--- src/rtl/pix_reduce_pipe_if.sv ---
// Pixel stream handshake bundle for pix_reduce_pipe.
// master drives input beats and output backpressure; slave is the block.
interface pix_reduce_pipe_if #(
    parameter int NPIX = 2,
    parameter int CW   = 6
);
    localparam int PW = NPIX * 3 * CW;

    logic          in_valid;
    logic          in_ready;
    logic [PW-1:0] in_pix;
    logic          out_valid;
    logic          out_ready;
    logic [PW-1:0] out_pix;

    modport master (
        output in_valid,
        output in_pix,
        output out_ready,
        input  in_ready,
        input  out_valid,
        input  out_pix
    );

    modport slave (
        input  in_valid,
        input  in_pix,
        input  out_ready,
        output in_ready,
        output out_valid,
        output out_pix
    );
endinterface

--- src/rtl/pix_reduce_pipe.sv ---
// Two-stage colour depth reducer: S1 rounds/saturates each channel,
// S2 applies the optional G/B swap and drives the registered output.
module pix_reduce_pipe #(
    parameter int NPIX = 2,
    parameter int CW   = 6
) (
    input  logic                  clk,
    input  logic                  reset,
    pix_reduce_pipe_if.slave      bus,
    input  logic [2:0]            switch_vals,
    input  logic [1:0]            switch_sels,
    input  logic                  change,
    input  logic                  swap_gb,
    output logic [15:0]           beat_cnt
);
    localparam int PXW = 3 * CW;
    localparam int PW  = NPIX * PXW;
    localparam int KW  = 4;
    localparam logic [CW:0]   ONE   = {{CW{1'b0}}, 1'b1};
    localparam logic [KW-1:0] K_MAX = KW'(CW);

    logic          r_chg_q;
    logic [KW-1:0] r_kr;
    logic [KW-1:0] r_kg;
    logic [KW-1:0] r_kb;
    logic          r_v1;
    logic          r_v2;
    logic [PW-1:0] r_d1;
    logic [PW-1:0] r_d2;
    logic [15:0]   r_cnt;

    logic          w_chg_rise;
    logic [KW-1:0] w_kset;
    logic          w_s2_free;
    logic          w_s1_free;
    logic [PW-1:0] w_q;
    logic [PW-1:0] w_ord;

    // Round to nearest kept step; overflow past full scale saturates.
    function automatic logic [CW-1:0] f_quant(
        input logic [CW-1:0] x,
        input logic [KW-1:0] k
    );
        logic [CW:0] y;
        int          sh;
        f_quant = x;
        y       = '0;
        sh      = 0;
        if (k == '0) begin
            f_quant = '0;
        end else if (int'(k) < CW) begin
            sh = CW - int'(k);
            y  = {1'b0, x} + (ONE << (sh - 1));
            if (y[CW]) begin
                y = {1'b0, {CW{1'b1}}};
            end
            f_quant = y[CW-1:0] & ({CW{1'b1}} << sh);
        end
    endfunction

    assign w_chg_rise = change & ~r_chg_q;
    assign w_kset     = (int'(switch_vals) >= CW) ? K_MAX
                                                  : KW'(switch_vals);

    always_ff @(posedge clk) begin
        if (!reset) begin
            r_chg_q <= 1'b1;
            r_kr    <= K_MAX;
            r_kg    <= K_MAX;
            r_kb    <= K_MAX;
        end else begin
            r_chg_q <= change;
            if (w_chg_rise) begin
                unique case (switch_sels)
                    2'd0: r_kr <= w_kset;
                    2'd1: r_kg <= w_kset;
                    2'd2: r_kb <= w_kset;
                    2'd3: begin
                        r_kr <= w_kset;
                        r_kg <= w_kset;
                        r_kb <= w_kset;
                    end
                endcase
            end
        end
    end

    always_comb begin
        w_q = '0;
        for (int i = 0; i < NPIX; i++) begin
            w_q[i*PXW+2*CW +: CW] = f_quant(bus.in_pix[i*PXW+2*CW +: CW], r_kr);
            w_q[i*PXW+CW   +: CW] = f_quant(bus.in_pix[i*PXW+CW   +: CW], r_kg);
            w_q[i*PXW      +: CW] = f_quant(bus.in_pix[i*PXW      +: CW], r_kb);
        end
    end

    always_comb begin
        w_ord = r_d1;
        if (swap_gb) begin
            for (int i = 0; i < NPIX; i++) begin
                w_ord[i*PXW+CW +: CW] = r_d1[i*PXW    +: CW];
                w_ord[i*PXW    +: CW] = r_d1[i*PXW+CW +: CW];
            end
        end
    end

    assign w_s2_free = ~r_v2 | bus.out_ready;
    assign w_s1_free = ~r_v1 | w_s2_free;

    // Stages only advance into free slots, so a stalled output holds steady.
    always_ff @(posedge clk) begin
        if (!reset) begin
            r_v1  <= 1'b0;
            r_v2  <= 1'b0;
            r_d1  <= '0;
            r_d2  <= '0;
            r_cnt <= '0;
        end else begin
            if (w_s1_free) begin
                r_v1 <= bus.in_valid;
                if (bus.in_valid) begin
                    r_d1 <= w_q;
                end
            end
            if (w_s2_free) begin
                r_v2 <= r_v1;
                if (r_v1) begin
                    r_d2 <= w_ord;
                end
            end
            if (r_v2 & bus.out_ready) begin
                r_cnt <= r_cnt + 16'd1;
            end
        end
    end

    assign bus.in_ready  = w_s1_free;
    assign bus.out_valid = r_v2;
    assign bus.out_pix   = r_d2;
    assign beat_cnt      = r_cnt;
endmodule
--- src/flat_wrapper.sv ---
// flat-port wrapper written by rule: the top's interface ports become plain ports
module pix_reduce_pipe_flat 
#(
    parameter int NPIX = 2,
    parameter int CW   = 6
)
  (clk, reset, switch_vals, switch_sels, change, swap_gb, beat_cnt, bus_in_valid, bus_in_pix, bus_out_ready, bus_in_ready, bus_out_valid, bus_out_pix);
  pix_reduce_pipe_if #(.NPIX(NPIX), .CW(CW)) bus_i ();
  input  logic clk;
  input  logic reset;
  input  logic [2:0] switch_vals;
  input  logic [1:0] switch_sels;
  input  logic change;
  input  logic swap_gb;
  output logic [15:0] beat_cnt;
  input wire logic [$bits(bus_i.in_valid)-1:0] bus_in_valid;
  input wire logic [$bits(bus_i.in_pix)-1:0] bus_in_pix;
  input wire logic [$bits(bus_i.out_ready)-1:0] bus_out_ready;
  output wire logic [$bits(bus_i.in_ready)-1:0] bus_in_ready;
  output wire logic [$bits(bus_i.out_valid)-1:0] bus_out_valid;
  output wire logic [$bits(bus_i.out_pix)-1:0] bus_out_pix;
  assign bus_i.in_valid = bus_in_valid;
  assign bus_i.in_pix = bus_in_pix;
  assign bus_i.out_ready = bus_out_ready;
  assign bus_in_ready = bus_i.in_ready;
  assign bus_out_valid = bus_i.out_valid;
  assign bus_out_pix = bus_i.out_pix;
  pix_reduce_pipe #(.NPIX(NPIX), .CW(CW)) u_core (.clk(clk), .reset(reset), .bus(bus_i), .switch_vals(switch_vals), .switch_sels(switch_sels), .change(change), .swap_gb(swap_gb), .beat_cnt(beat_cnt));
endmodule
--- config.mk ---
export PLATFORM = asap7
export DESIGN_NAME = pix_reduce_pipe_flat
export DESIGN_NICKNAME = d
export VERILOG_FILES = /design/src/rtl/pix_reduce_pipe_if.sv /design/src/rtl/pix_reduce_pipe.sv /design/src/flat_wrapper.sv
export SDC_FILE = /design/constraint.sdc
export NUM_CORES = 1
export LEC_CHECK = 0
export BUFFER_PORTS_ARGS = -buffer_cell BUFx3_ASAP7_75t_R
export CORE_MARGIN = 1
export CORE_UTILIZATION = 45
export CORNER = TC
export DETAILED_ROUTE_END_ITERATION = 10
export PLACE_DENSITY = 0.64
export SYNTH_ARGS = -nofsm -noshare
export SYNTH_HDL_FRONTEND = slang
export SYNTH_SLANG_ARGS = --single-unit
--- constraint.sdc ---
# times in ps, capacitances in fF
create_clock -name clk -period 850 [get_ports clk]
set_input_delay 85 -clock clk [delete_from_list [all_inputs] [get_ports clk]]
set_output_delay 85 -clock clk [all_outputs]
set_load 1 [all_outputs]
==> summary.md, run 1 <==
| Metric | Value |
|---|---|
| Status | finished clean |
| PnR Total Power | 318.3 uW |
| Post-synthesis xor/xnor area fraction | 4.650% |
| Critical Path RT | 913 ps |
| Most frequent cells in the layout | INVx1, AO21x1, BUFx3, DFFHQNx1, OA211x2 |
| Synth cell types | 28 |
| WP buf/inv | 2 |
| Core area | 197.9 um2 |
| Simple-Gate Fraction of Synth Area | 22.59% |
| DRT iter0 DRCs | 163 |
| Height of the die | 16.14 um |
| Worst Tran Pin Value | 230.7 ps |
| Main combinational cell family by area after synthesis | compound AO/OA/AOI/OAI gates |
| CTS tree | built |
| Crit Path Class | reg -> reg |
| Arrival time worst endpoint | 507 ps |
| Largest net degree at the start of global routing | 93 |
| Clk sinks | 100 |
| Syn avg cell area | 0.1158 um2 |
| Highest-delay cell along the critical path | DFFHQNx1 |
| Area Overhead vs Synth | 12.36% |
| Crit-path cells | INVx1, AND3x1, AND2x2, FAx1, INVx1, OA21x2, AO21x1, AO32x1, AO221x1, AO221x1, OA211x2 |
| Share of layout cells above drive strength 1 | 37.10% |
| Yosys top cell by area | DFFHQNx1 |
| Final Setup Violations | 0 |
| Fin. max-slew vios | 0 |
| Max-Cap Viols | 0 |
| Post-synthesis adder-cell area fraction | 2.398% |
| Drt wl/cell | 1.953 um |
| TNS Setup | 0 ps |
| RSZ-0062 raised after global routing | false |
| Most area-consuming cells after synthesis | DFFHQNx1, AO21x1, OA211x2, NAND2x1, INVx1 |
| Routed length on M3 | 839 um |
| Clk pin slew, worst setup/hold paths | 31 ps |
| Worst setup SP type | register |
| Antenna violation net count after detailed routing | 0 |
| Worst-Skew Late Latency | 68 ps |
| Total CTS buffers | 9 |
| Tcrit/Tclk final | 52.27% |
| M2 WL | 796 um |
| Vias in the first global route | 6104 |
| First-pass GRT wire length | 2951 um |
| Placed Area | 98.59 um2 |
| Max IR drop VDD | 1.148 mV |
| Post-synthesis register bit count | 100 |
| Number of iterations in the first detailed-routing pass | 4 |
| Top cell type's share of synthesized area | 32.40% |
| Worst setup EP type | register |
| Post-route cell area | 101.1 um2 |
| Post-Syn Instances | 777 |
| CTS root buffer | BUFx4 |
| Vias | 6782 |
| Sequential share of the synthesized area | 32.40% |
| CP max FO | 13 |
| Drc violations | 0 |
| Worst hold-check path type | in -> reg |
| CTS max path bufs | 2 |
| PnR worst setup slack | 405.7 ps |
| # resized after CTS | 0 |
| GR Overflow Total | 0 |
| Ys Warns | 1 |
| Hold buffers post-CTS | 0 |
| Final Hold Viols | 0 |
| Post-synthesis compound-gate area fraction | 28.50% |
| Routed WL | 1861 um |
| Leak pwr | 92.89 nW |
| Total track usage | 8.552% |
| # IOs | 101 |
| Layout Nets | 899 |
| Port buffer count | 100 |
| Postcts setup bufs | 0 |
| Max incr delay on CP | 92 ps |
| Pre-CTS WS | 414.8 ps |
| Commonest non-fill, non-tap cell in the layout | INVx1 |
| Hpwl dp | 1398 um |
| Util after Layout | 51.10% |
| Die area | 260.5 um2 |
| Antenna cells | 0 |
| Fin Clk Skew | 4.799 ps |
| Cell family with the largest share of critical-path delay | compound AO/OA/AOI/OAI gates |
| Placer Congestion | 0.5650 |
| R2R Setup Slk | 406 ps |
| Fin crit period | 444.3 ps |
| Rel. slew slack | 27.92% |
| DR vias/cell | 7.116 |
| Mapped Nets | 832 |
| Initial Util | 45.48% |
| Post-Synthesis Cell Area | 89.99 um2 |
| Power Dens Cells | 3148 mW/mm2 |
| Die Wd | 16.14 um |
| Routed M4 length | 160 um |
| F_max | 2.251 GHz |
| Row count | 52 |
| Htree depth | 3 |
final cells by class:
type	count	area (um2)
multi-input combinational	513	52.31
clock buffer	13	1.968
clock inverter	3	0.5540
inverter	118	5.161
tap	104	3.033
fill	1079	96.77
timing repair buffer	102	8.923
sequential	100	29.16
worst reg2reg max path, stage delays in order (launching register included):
cell and delay [ps]:
DFFHQNx1 92, INVx1 49, AND3x1 36, AND2x2 27
FAx1 30, INVx1 23, OA21x2 28, AO21x1 21
AO32x1 39, AO221x1 33, AO221x1 27, OA211x2 35
per-stage QoR:
step                      instances  hold WS (ps)
after floorplan                 777         59.03
after global placement          937         61.56
after detailed placement        937         62.83
after CTS                       953         33.00
after global routing            953         30.77
final                           953         35.70
cells by family (layout without fill, tap and decap cells):
| family | count (synthesis) | in the layout |
|---|---|---|
| DFF | 100 | 100 |
| xor gates and xnor gates | 26 | 26 |
| AOI/OAI and AO/OA | 246 | 246 |
| adders and majority gates | 12 | 12 |
| buffers and inverters | 164 | 236 |
| and+or+nand+nor | 229 | 229 |
synth_stat cells:
cell type	count
DFFHQNx1	100
OR2x2	24
AO32x1	6
AOI221x1	2
OAI21x1	4
OA21x2	39
OAI22x1	1
XNOR2x1	1
AO221x1	6
FAx1	8
OA22x2	4
AOI21x1	3
OR5x1	2
XOR2x2	3
OA211x2	76
BUFx2	46
NAND2x1	68
AND3x1	41
XNOR2x2	22
AND2x2	25
MAJx2	4
AND4x1	10
AO21x1	103
OR3x1	22
OR4x1	6
INVx1	118
AO22x1	2
NOR2x1	31
power breakdown:
| part | switching [mW] | internal, mW |
|---|---|---|
| logic | 0.0301 | 0.0355 |
| clock network | 0.0503 | 0.0482 |
| registers | 0.00617 | 0.148 |
routing by layer:
layer / vias to the layer above / track usage, % / share of wire [%]
M2: 3596 / 21.69 / 43
M5: 0 / 2.680 / 3.4
M3: 374 / 15.59 / 45
M7: - / 0 / 0
M4: 64 / 1.905 / 8.6
M6: 0 / 0 / 0
M1: 2748 / - / -
sequential cells by signal, indices dropped and copies added, names as in the netlist:
name	flops
u_core.r_chg_q	1
u_core.bus.out_pix	36
u_core.r_kr	3
u_core.beat_cnt	16
u_core.r_v1	1
u_core.r_kg	3
u_core.r_kb	3
u_core.r_d1	36
u_core.bus.out_valid	1
final timing paths:
| path | end | start | depth (start not counted) |
|---|---|---|---|
| worst max-delay path | u_core.r_d1[14] | u_core.r_kr[0] | 11 |
| worst min-delay path | u_core.r_chg_q | change | 2 |
| worst max register to register | u_core.r_d1[14] | u_core.r_kr[0] | 11 |
| worst min register to register | u_core.r_d1[16] | u_core.r_d1[16] | 1 |
(Power assumes the default switching activity.)
==> run 2: changes to the inputs <==
--- a/config.mk
+++ b/config.mk
@@ -10,7 +10,7 @@
 export CORE_UTILIZATION = 45
 export CORNER = TC
 export DETAILED_ROUTE_END_ITERATION = 10
-export PLACE_DENSITY = 0.64
+export PLACE_DENSITY = 0.66
 export SYNTH_ARGS = -nofsm -noshare
 export SYNTH_HDL_FRONTEND = slang
 export SYNTH_SLANG_ARGS = --single-unit
==> constraint.sdc (replaced) <==
# times in ps, capacitances in fF
create_clock -name clk -period 373 [get_ports clk]
set_input_delay 37.3 -clock clk [delete_from_list [all_inputs] [get_ports clk]]
set_output_delay 37.3 -clock clk [all_outputs]
set_load 1 [all_outputs]
==> run 2 against run 1 <==
  * Combinational power rose by 140%
  * Largest cell class unchanged
  * Critical path depth did not move
  * Clock-buffer cell count fell by 1
  * Worst setup slack got worse by 400 ps
  * Highest routed layer unchanged
  * Flip-flop and latch count did not move
==> summary.md, run 2 (synthesis gave the netlist of run 1 again) <==
| Metric | Value |
|---|---|
| PnR Total Power | 743.7 uW (+130%) |
| Htree depth | 3 (unchanged) |
| Worst-Skew Late Latency | 69 ps (about the same) |
| Vias in the first global route | 6320 (+3.5%) |
| Commonest non-fill, non-tap cell in the layout | BUFx3 |
| Critical Path RT | 439 ps (-474 ps) |
| Arrival time worst endpoint | 436 ps (-71 ps) |
| Antenna cells | 0 (unchanged) |
| Placer Congestion | 0.5679 (+0.51%) |
| Pint | 537.9 uW (+130%) |
| Final Setup Violations | 0 (unchanged) |
| Status | finished clean |
| Gate power share | 21.1% (+0.5 points) |
| Max-Cap Viols | 0 (unchanged) |
| Crit-path cells | INVx2, AND3x2, AND2x2, FAx1, INVx1, OA21x2, AO21x1, AO32x1, AO221x1, AO221x1, OA211x2 |
| Clk sinks | 100 (unchanged) |
| Port buffer count | 100 (unchanged) |
| PnR worst setup slack | 2.721 ps (-403.0 ps) |
| GR Overflow Total | 0 (unchanged) |
| Routed length on M3 | 878 um (+4.6%) |
| Final Hold Viols | 0 (unchanged) |
| Area Overhead vs Synth | 16.59% |
| First-pass GRT wire length | 3021 um (+2.4%) |
| Max incr delay on CP | 63 ps (-30 ps) |
| CP most frequent cell | AO221x1 |
| Fin. max-slew vios | 0 (unchanged) |
| Clock power share | 32.0% (+1.1 points) |
| CTS tree | built |
| Drt wl/cell | 1.924 um (-1.5%) |
| Highest-delay cell along the critical path | DFFHQNx1 |
| RSZ-0062 raised after global routing | true |
| Sw frac | 27.65% (+0.44 points) |
| # IOs | 101 (unchanged) |
| NetSw | 205.6 uW (+140%) |
| R2R Setup Slk | 3 ps (-403 ps) |
| F_max | 2.701 GHz (+20%) |
| Crit Path Class | reg -> reg |
| Pre-CTS WS | 6.367 ps (-408.4 ps) |
| Rel. slew slack | 53.93% (+26 points) |
| Sequential Power Share | 46.9% (-1.5 points) |
| Largest net degree at the start of global routing | 54 (-42%) |
| Vias | 6952 (+2.5%) |
| Tcrit/Tclk final | 99.27% (+47 points) |
| Routed WL | 1907 um (+2.5%) |
| M2 WL | 811 um (+1.9%) |
| Fin crit period | 370.3 ps (-73.99 ps) |
| Worst setup SP type | register |
| CP max FO | 5 (-8) |
| Leak pwr | 100.4 nW (+8.1%) |
| Share of layout cells above drive strength 1 | 40.81% (+3.7 points) |
| Drc violations | 0 (unchanged) |
| Total track usage | 8.733% (+0.18 points) |
| Worst hold-check path type | in -> reg |
| Row count | 52 (unchanged) |
| Worst Tran Pin Value | 147.4 ps (-83.24 ps) |
| Fin Clk Skew | 5.917 ps (+1.118 ps) |
| Height of the die | 16.14 um (unchanged) |
| Initial Util | 45.48% (unchanged) |
| Die area | 260.5 um2 (unchanged) |
| CTS root buffer | BUFx4 |
| CTS max path bufs | 2 (unchanged) |
| Layout Nets | 937 (+4.2%) |
| DR vias/cell | 7.015 (-1.4%) |
| Number of iterations in the first detailed-routing pass | 4 (unchanged) |
| Worst setup EP type | register |
| DRT iter0 DRCs | 200 (+23%) |
| Die Wd | 16.14 um (unchanged) |
| Total CTS buffers | 9 (unchanged) |
| Hpwl dp | 1457 um (+4.2%) |
| Clk pin slew, worst setup/hold paths | 33 ps (+2 ps) |
| Worst hold slack | 5.352 ps (-30.35 ps) |
| Antenna violation net count after detailed routing | 0 (unchanged) |
| Core area | 197.9 um2 (unchanged) |
| Power Dens Cells | 7088 mW/mm2 (+130%) |
| Max IR drop VDD | 2.378 mV (+110%) |
| Util after Layout | 53.02% (+1.9 points) |
| Most frequent cells in the layout | BUFx3, INVx1, AO21x1, DFFHQNx1, OA211x2 |
| Routed M4 length | 149 um (-6.9%) |
run 2: cell types whose count changed in the layout (fill, tap and decap cells not counted), sizes merged:
cell	previous run	this run
BUF	115	152
INV	120	121
run 2: per-layer routing:
metal | GRT usage, % | part of all wire, % | up-vias
M2 | 21.52 | 43 | 3693
M5 | 2.898 | 3.6 | 0
M6 | 0 | 0 | 0
M1 | - | - | 2825
M4 | 1.860 | 7.8 | 72
M3 | 16.38 | 46 | 362
M7 | 0 | 0 | -
run 2: final cells by class:
class / count / area, um2
Timing Repair Buffer: 140 / 12.44
Clock buffer: 12 / 1.997
Inverter: 118 / 5.234
Sequential cell: 100 / 29.16
Clock inverter: 4 / 0.6853
Tap cell: 104 / 3.033
Multi-Input combinational cell: 513 / 52.37
Fill cell: 1085 / 92.96
run 2: what timing repair did:
item / 4_1_cts / 5_1_grt
endpoints found under the setup margin: 0 / 18
setup buffers: 0 / 9
hold endpoints to repair: 6 / 2
gates resized for setup: 0 / 4
hold buffers: 5 / 2
run 2: worst paths after layout:
kind,startpoint,endpoint,cells past startpoint
setup / recovery,u_core.r_kr[2],u_core.r_d1[32],11
hold / removal,bus_in_valid,u_core.r_v1,3
setup reg to reg,u_core.r_kr[2],u_core.r_d1[32],11
hold reg to reg,u_core.r_d1[16],u_core.r_d1[16],1
run 2: power groups by stage:
stage	clock, mW	sequential [mW]	combinational (mW)
finish	0.238	0.349	0.157
global route	0.249	0.350	0.165
CTS	0.240	0.349	0.156
detailed placement	0	0.363	0.155
global placement	0	0.363	0.154
floorplan	0	0.361	0.113
run 2: through the flow:
step	std cells	instance area, um2	TNS, ps
floorplan	777	90.08	0
global placement	959	100.9	0
detailed placement	959	100.9	0
CTS	980	103.9	0
global route	991	104.9	-9.624
finish	991	104.9	0
run 2: critical path, delay by kind of cell, from the launching register on:
family                     cells  cell delay [ps]
buffers and inverters          2               40
AOI/OAI and AO/OA              6              183
adders and majority gates      1               31
DFF                            1               63
and+or+nand+nor                2               50
==> run 3: changes to the inputs <==
--- a/config.mk
+++ b/config.mk
@@ -6,11 +6,12 @@
 export NUM_CORES = 1
 export LEC_CHECK = 0
 export BUFFER_PORTS_ARGS = -buffer_cell BUFx3_ASAP7_75t_R
+export CORE_ASPECT_RATIO = 1.5
 export CORE_MARGIN = 1
-export CORE_UTILIZATION = 45
+export CORE_UTILIZATION = 41
 export CORNER = TC
 export DETAILED_ROUTE_END_ITERATION = 10
-export PLACE_DENSITY = 0.66
+export PLACE_DENSITY = 0.61
 export SYNTH_ARGS = -nofsm -noshare
 export SYNTH_HDL_FRONTEND = slang
 export SYNTH_SLANG_ARGS = --single-unit
==> run 3 against run 2 <==
  * First-iteration DRC count shrank 3.5%
  * Hold slack gained 0.75 ps
  * Wire length shrank 0.68%
  * Sequential share of layout area grew 0.097 points
  * Combinational power is essentially flat
  * Sequential power is essentially flat
  * Die area grew 9.0%
  * Clock skew shrank 1.7 ps
  * Highest routed layer unchanged
  * Critical path depth is the same
  * Cell count grew 2.4%
==> summary.md, run 3 (synthesis gave the netlist of run 1 again) <==
| Metric | Value |
|---|---|
| Port buffer count | 100 (unchanged) |
| CP max FO | 5 (unchanged) |
| Total CTS buffers | 9 (unchanged) |
| Rel. slew slack | 47.79% (-6.1 points) |
| Share of layout cells above drive strength 1 | 40.43% (-0.38 points) |
| Worst-Skew Late Latency | 66 ps (-2 ps) |
| Height of the die | 20.14 um (+25%) |
| Placer Congestion | 0.5373 (-5.4%) |
| Critical Path RT | 431 ps (-8 ps) |
| Hpwl dp | 1496 um (+2.6%) |
| Drt wl/cell | 1.866 um (-3.0%) |
| Leak pwr | 98.78 nW (-1.6%) |
| Antenna violation net count after detailed routing | 0 (unchanged) |
| Final Setup Violations | 0 (unchanged) |
| Tcrit/Tclk final | 98.59% (-0.68 points) |
| Vias in the first global route | 6477 (+2.5%) |
| PnR Total Power | 689.9 uW (-7.2%) |
| Worst hold-check path type | in -> reg |
| Placed Area | 102.0 um2 (+1.1%) |
| Clk sinks | 100 (unchanged) |
| Fin. max-slew vios | 0 (unchanged) |
| Fin Clk Skew | 4.217 ps (-1.700 ps) |
| Hold Path Sink | u_core.r_d1[6] |
| Clk pin slew, worst setup/hold paths | 28 ps (-5 ps) |
| Hold Path Stages | 3 (unchanged) |
| Routed WL | 1894 um (-0.68%) |
| DRT iter0 DRCs | 193 (-3.5%) |
| FF-to-FF Start | u_core.r_kb[0] |
| Pre-CTS WS | 5.530 ps (-0.8368 ps) |
| Reg-to-Reg End | u_core.r_d1[5] |
| Most frequent cells in the layout | BUFx3, INVx1, AO21x1, DFFHQNx1, OA211x2 |
| CTS max path bufs | 2 (unchanged) |
| Htree depth | 3 (unchanged) |
| Max-Cap Viols | 0 (unchanged) |
| Vias | 6854 (-1.4%) |
| CTS tree | built |
| Worst setup SP type | register |
| Beginning of the worst hold path | bus_in_pix[6] |
| Worst setup EP type | register |
| Power Dens Cells | 6599 mW/mm2 (-6.9%) |
| Commonest non-fill, non-tap cell in the layout | BUFx3 |
| PnR worst setup slack | 5.242 ps (+2.521 ps) |
| Final Hold Viols | 0 (unchanged) |
| DR vias/cell | 6.753 (-3.7%) |
| Max IR drop VDD | 1.735 mV (-27%) |
| Worst Tran Pin Value | 167.1 ps (+19.66 ps) |
| R2R Setup Slk | 5 ps (+3 ps) |
| Non-Filler Instances | 1015 (+2.4%) |
| GR Overflow Total | 0 (unchanged) |
| Row count | 66 (+27%) |
| Core area | 214.6 um2 (+8.4%) |
| F_max | 2.719 GHz (+0.69%) |
| Status | finished clean |
| Util after Layout | 48.72% (-4.3 points) |
| Fin crit period | 367.8 ps (-2.521 ps) |
| Antenna cells | 0 (unchanged) |
| Number of iterations in the first detailed-routing pass | 4 (unchanged) |
| Area Overhead vs Synth | 16.19% |
| RSZ-0062 raised after global routing | true |
| First-pass GRT wire length | 3048 um (+0.89%) |
| Drc violations | 0 (unchanged) |
| Placed insts | 991 (+3.3%) |
| Die Wd | 14.10 um (-13%) |
| Largest net degree at the start of global routing | 65 (+20%) |
| Arrival time worst endpoint | 425 ps (-11 ps) |
| Crit Path Class | reg -> reg |
| Layout Nets | 935 (-0.21%) |
| # IOs | 101 (unchanged) |
| Worst Reg-to-Reg Cells | 11 (unchanged) |
| Initial Util | 41.94% (-3.5 points) |
| CTS root buffer | BUFx4 |
| Die area | 284.0 um2 (+9.0%) |
| Post-route cell area | 104.6 um2 (-0.35%) |
| Fillers | 1233 (+14%) |
| Total track usage | 8.164% (-0.57 points) |
==> run 3: timing repair <==
item,4_1_cts,5_1_grt
endpoints found under the setup margin,0,11
endpoints found under the hold margin,5,0
setup buffers,0,5
gates resized for setup,0,3
hold buffers,5,0
==> run 3: final cells by class <==
cell class,instances,area (um2),share of cell area [%]
clock buffer,14,1.720,1.646
inverter,118,5.234,5.006
multi-input combinational,513,52.36,50.08
sequential,100,29.16,27.89
tap,132,3.849,3.682
timing repair buffer,138,12.23,11.70
==> run 3: critical path, stage by stage (launching register included) <==
cell and delay (ps):
DFFHQNx1 61, INVx2 19, AND3x2 39, NAND2x1 16, FAx1 39, INVx1 25, FAx1 37, MAJx2 35
MAJx2 23, AO21x1 18, AO21x1 19, OA211x2 26
==> run 3: worst max-delay path by stage <==
stage	start	endpoint	cells after the start
2_1_floorplan	u_core.r_kr[2]	u_core.r_d1[14]	12
3_3_place_gp	u_core.r_kg[1]	u_core.r_d1[11]	10
3_5_place_dp	u_core.r_kb[0]	u_core.r_d1[5]	11
4_1_cts	u_core.r_kr[0]	u_core.r_d1[14]	11
5_1_grt	u_core.r_kb[0]	u_core.r_d1[5]	11
6_report	u_core.r_kb[0]	u_core.r_d1[5]	11
==> run 3: routing by layer <==
metal / routed length, um / part of all wire, % / vias up / track usage, %
M7: 0 / 0 / - / 0
M6: 0 / 0 / 0 / 0
M5: 68 / 3.6 / 0 / 2.844
M4: 127 / 6.7 / 61 / 1.709
M3: 966 / 51 / 293 / 17.42
M2: 732 / 39 / 3681 / 17.50
M1: - / - / 2819 / -
==> run 3: metrics by stage <==
step / hold slack [ps] / TNS, ps
2_1_floorplan: 47.97 / 0
3_3_place_gp: 62.00 / 0
3_5_place_dp: 62.06 / 0
4_1_cts: 3.274 / 0
5_1_grt: 1.325 / -7.858
6_report: 6.103 / 0
==> run 3: power breakdown <==
group	switching (mW)	total [mW]	leakage, nW	internal [mW]
clock network	0.0994	0.184	2.20	0.0847
logic	0.0721	0.157	74.2	0.0844
registers	0.0119	0.349	22.3	0.337
total	0.183	0.690	98.8	0.507
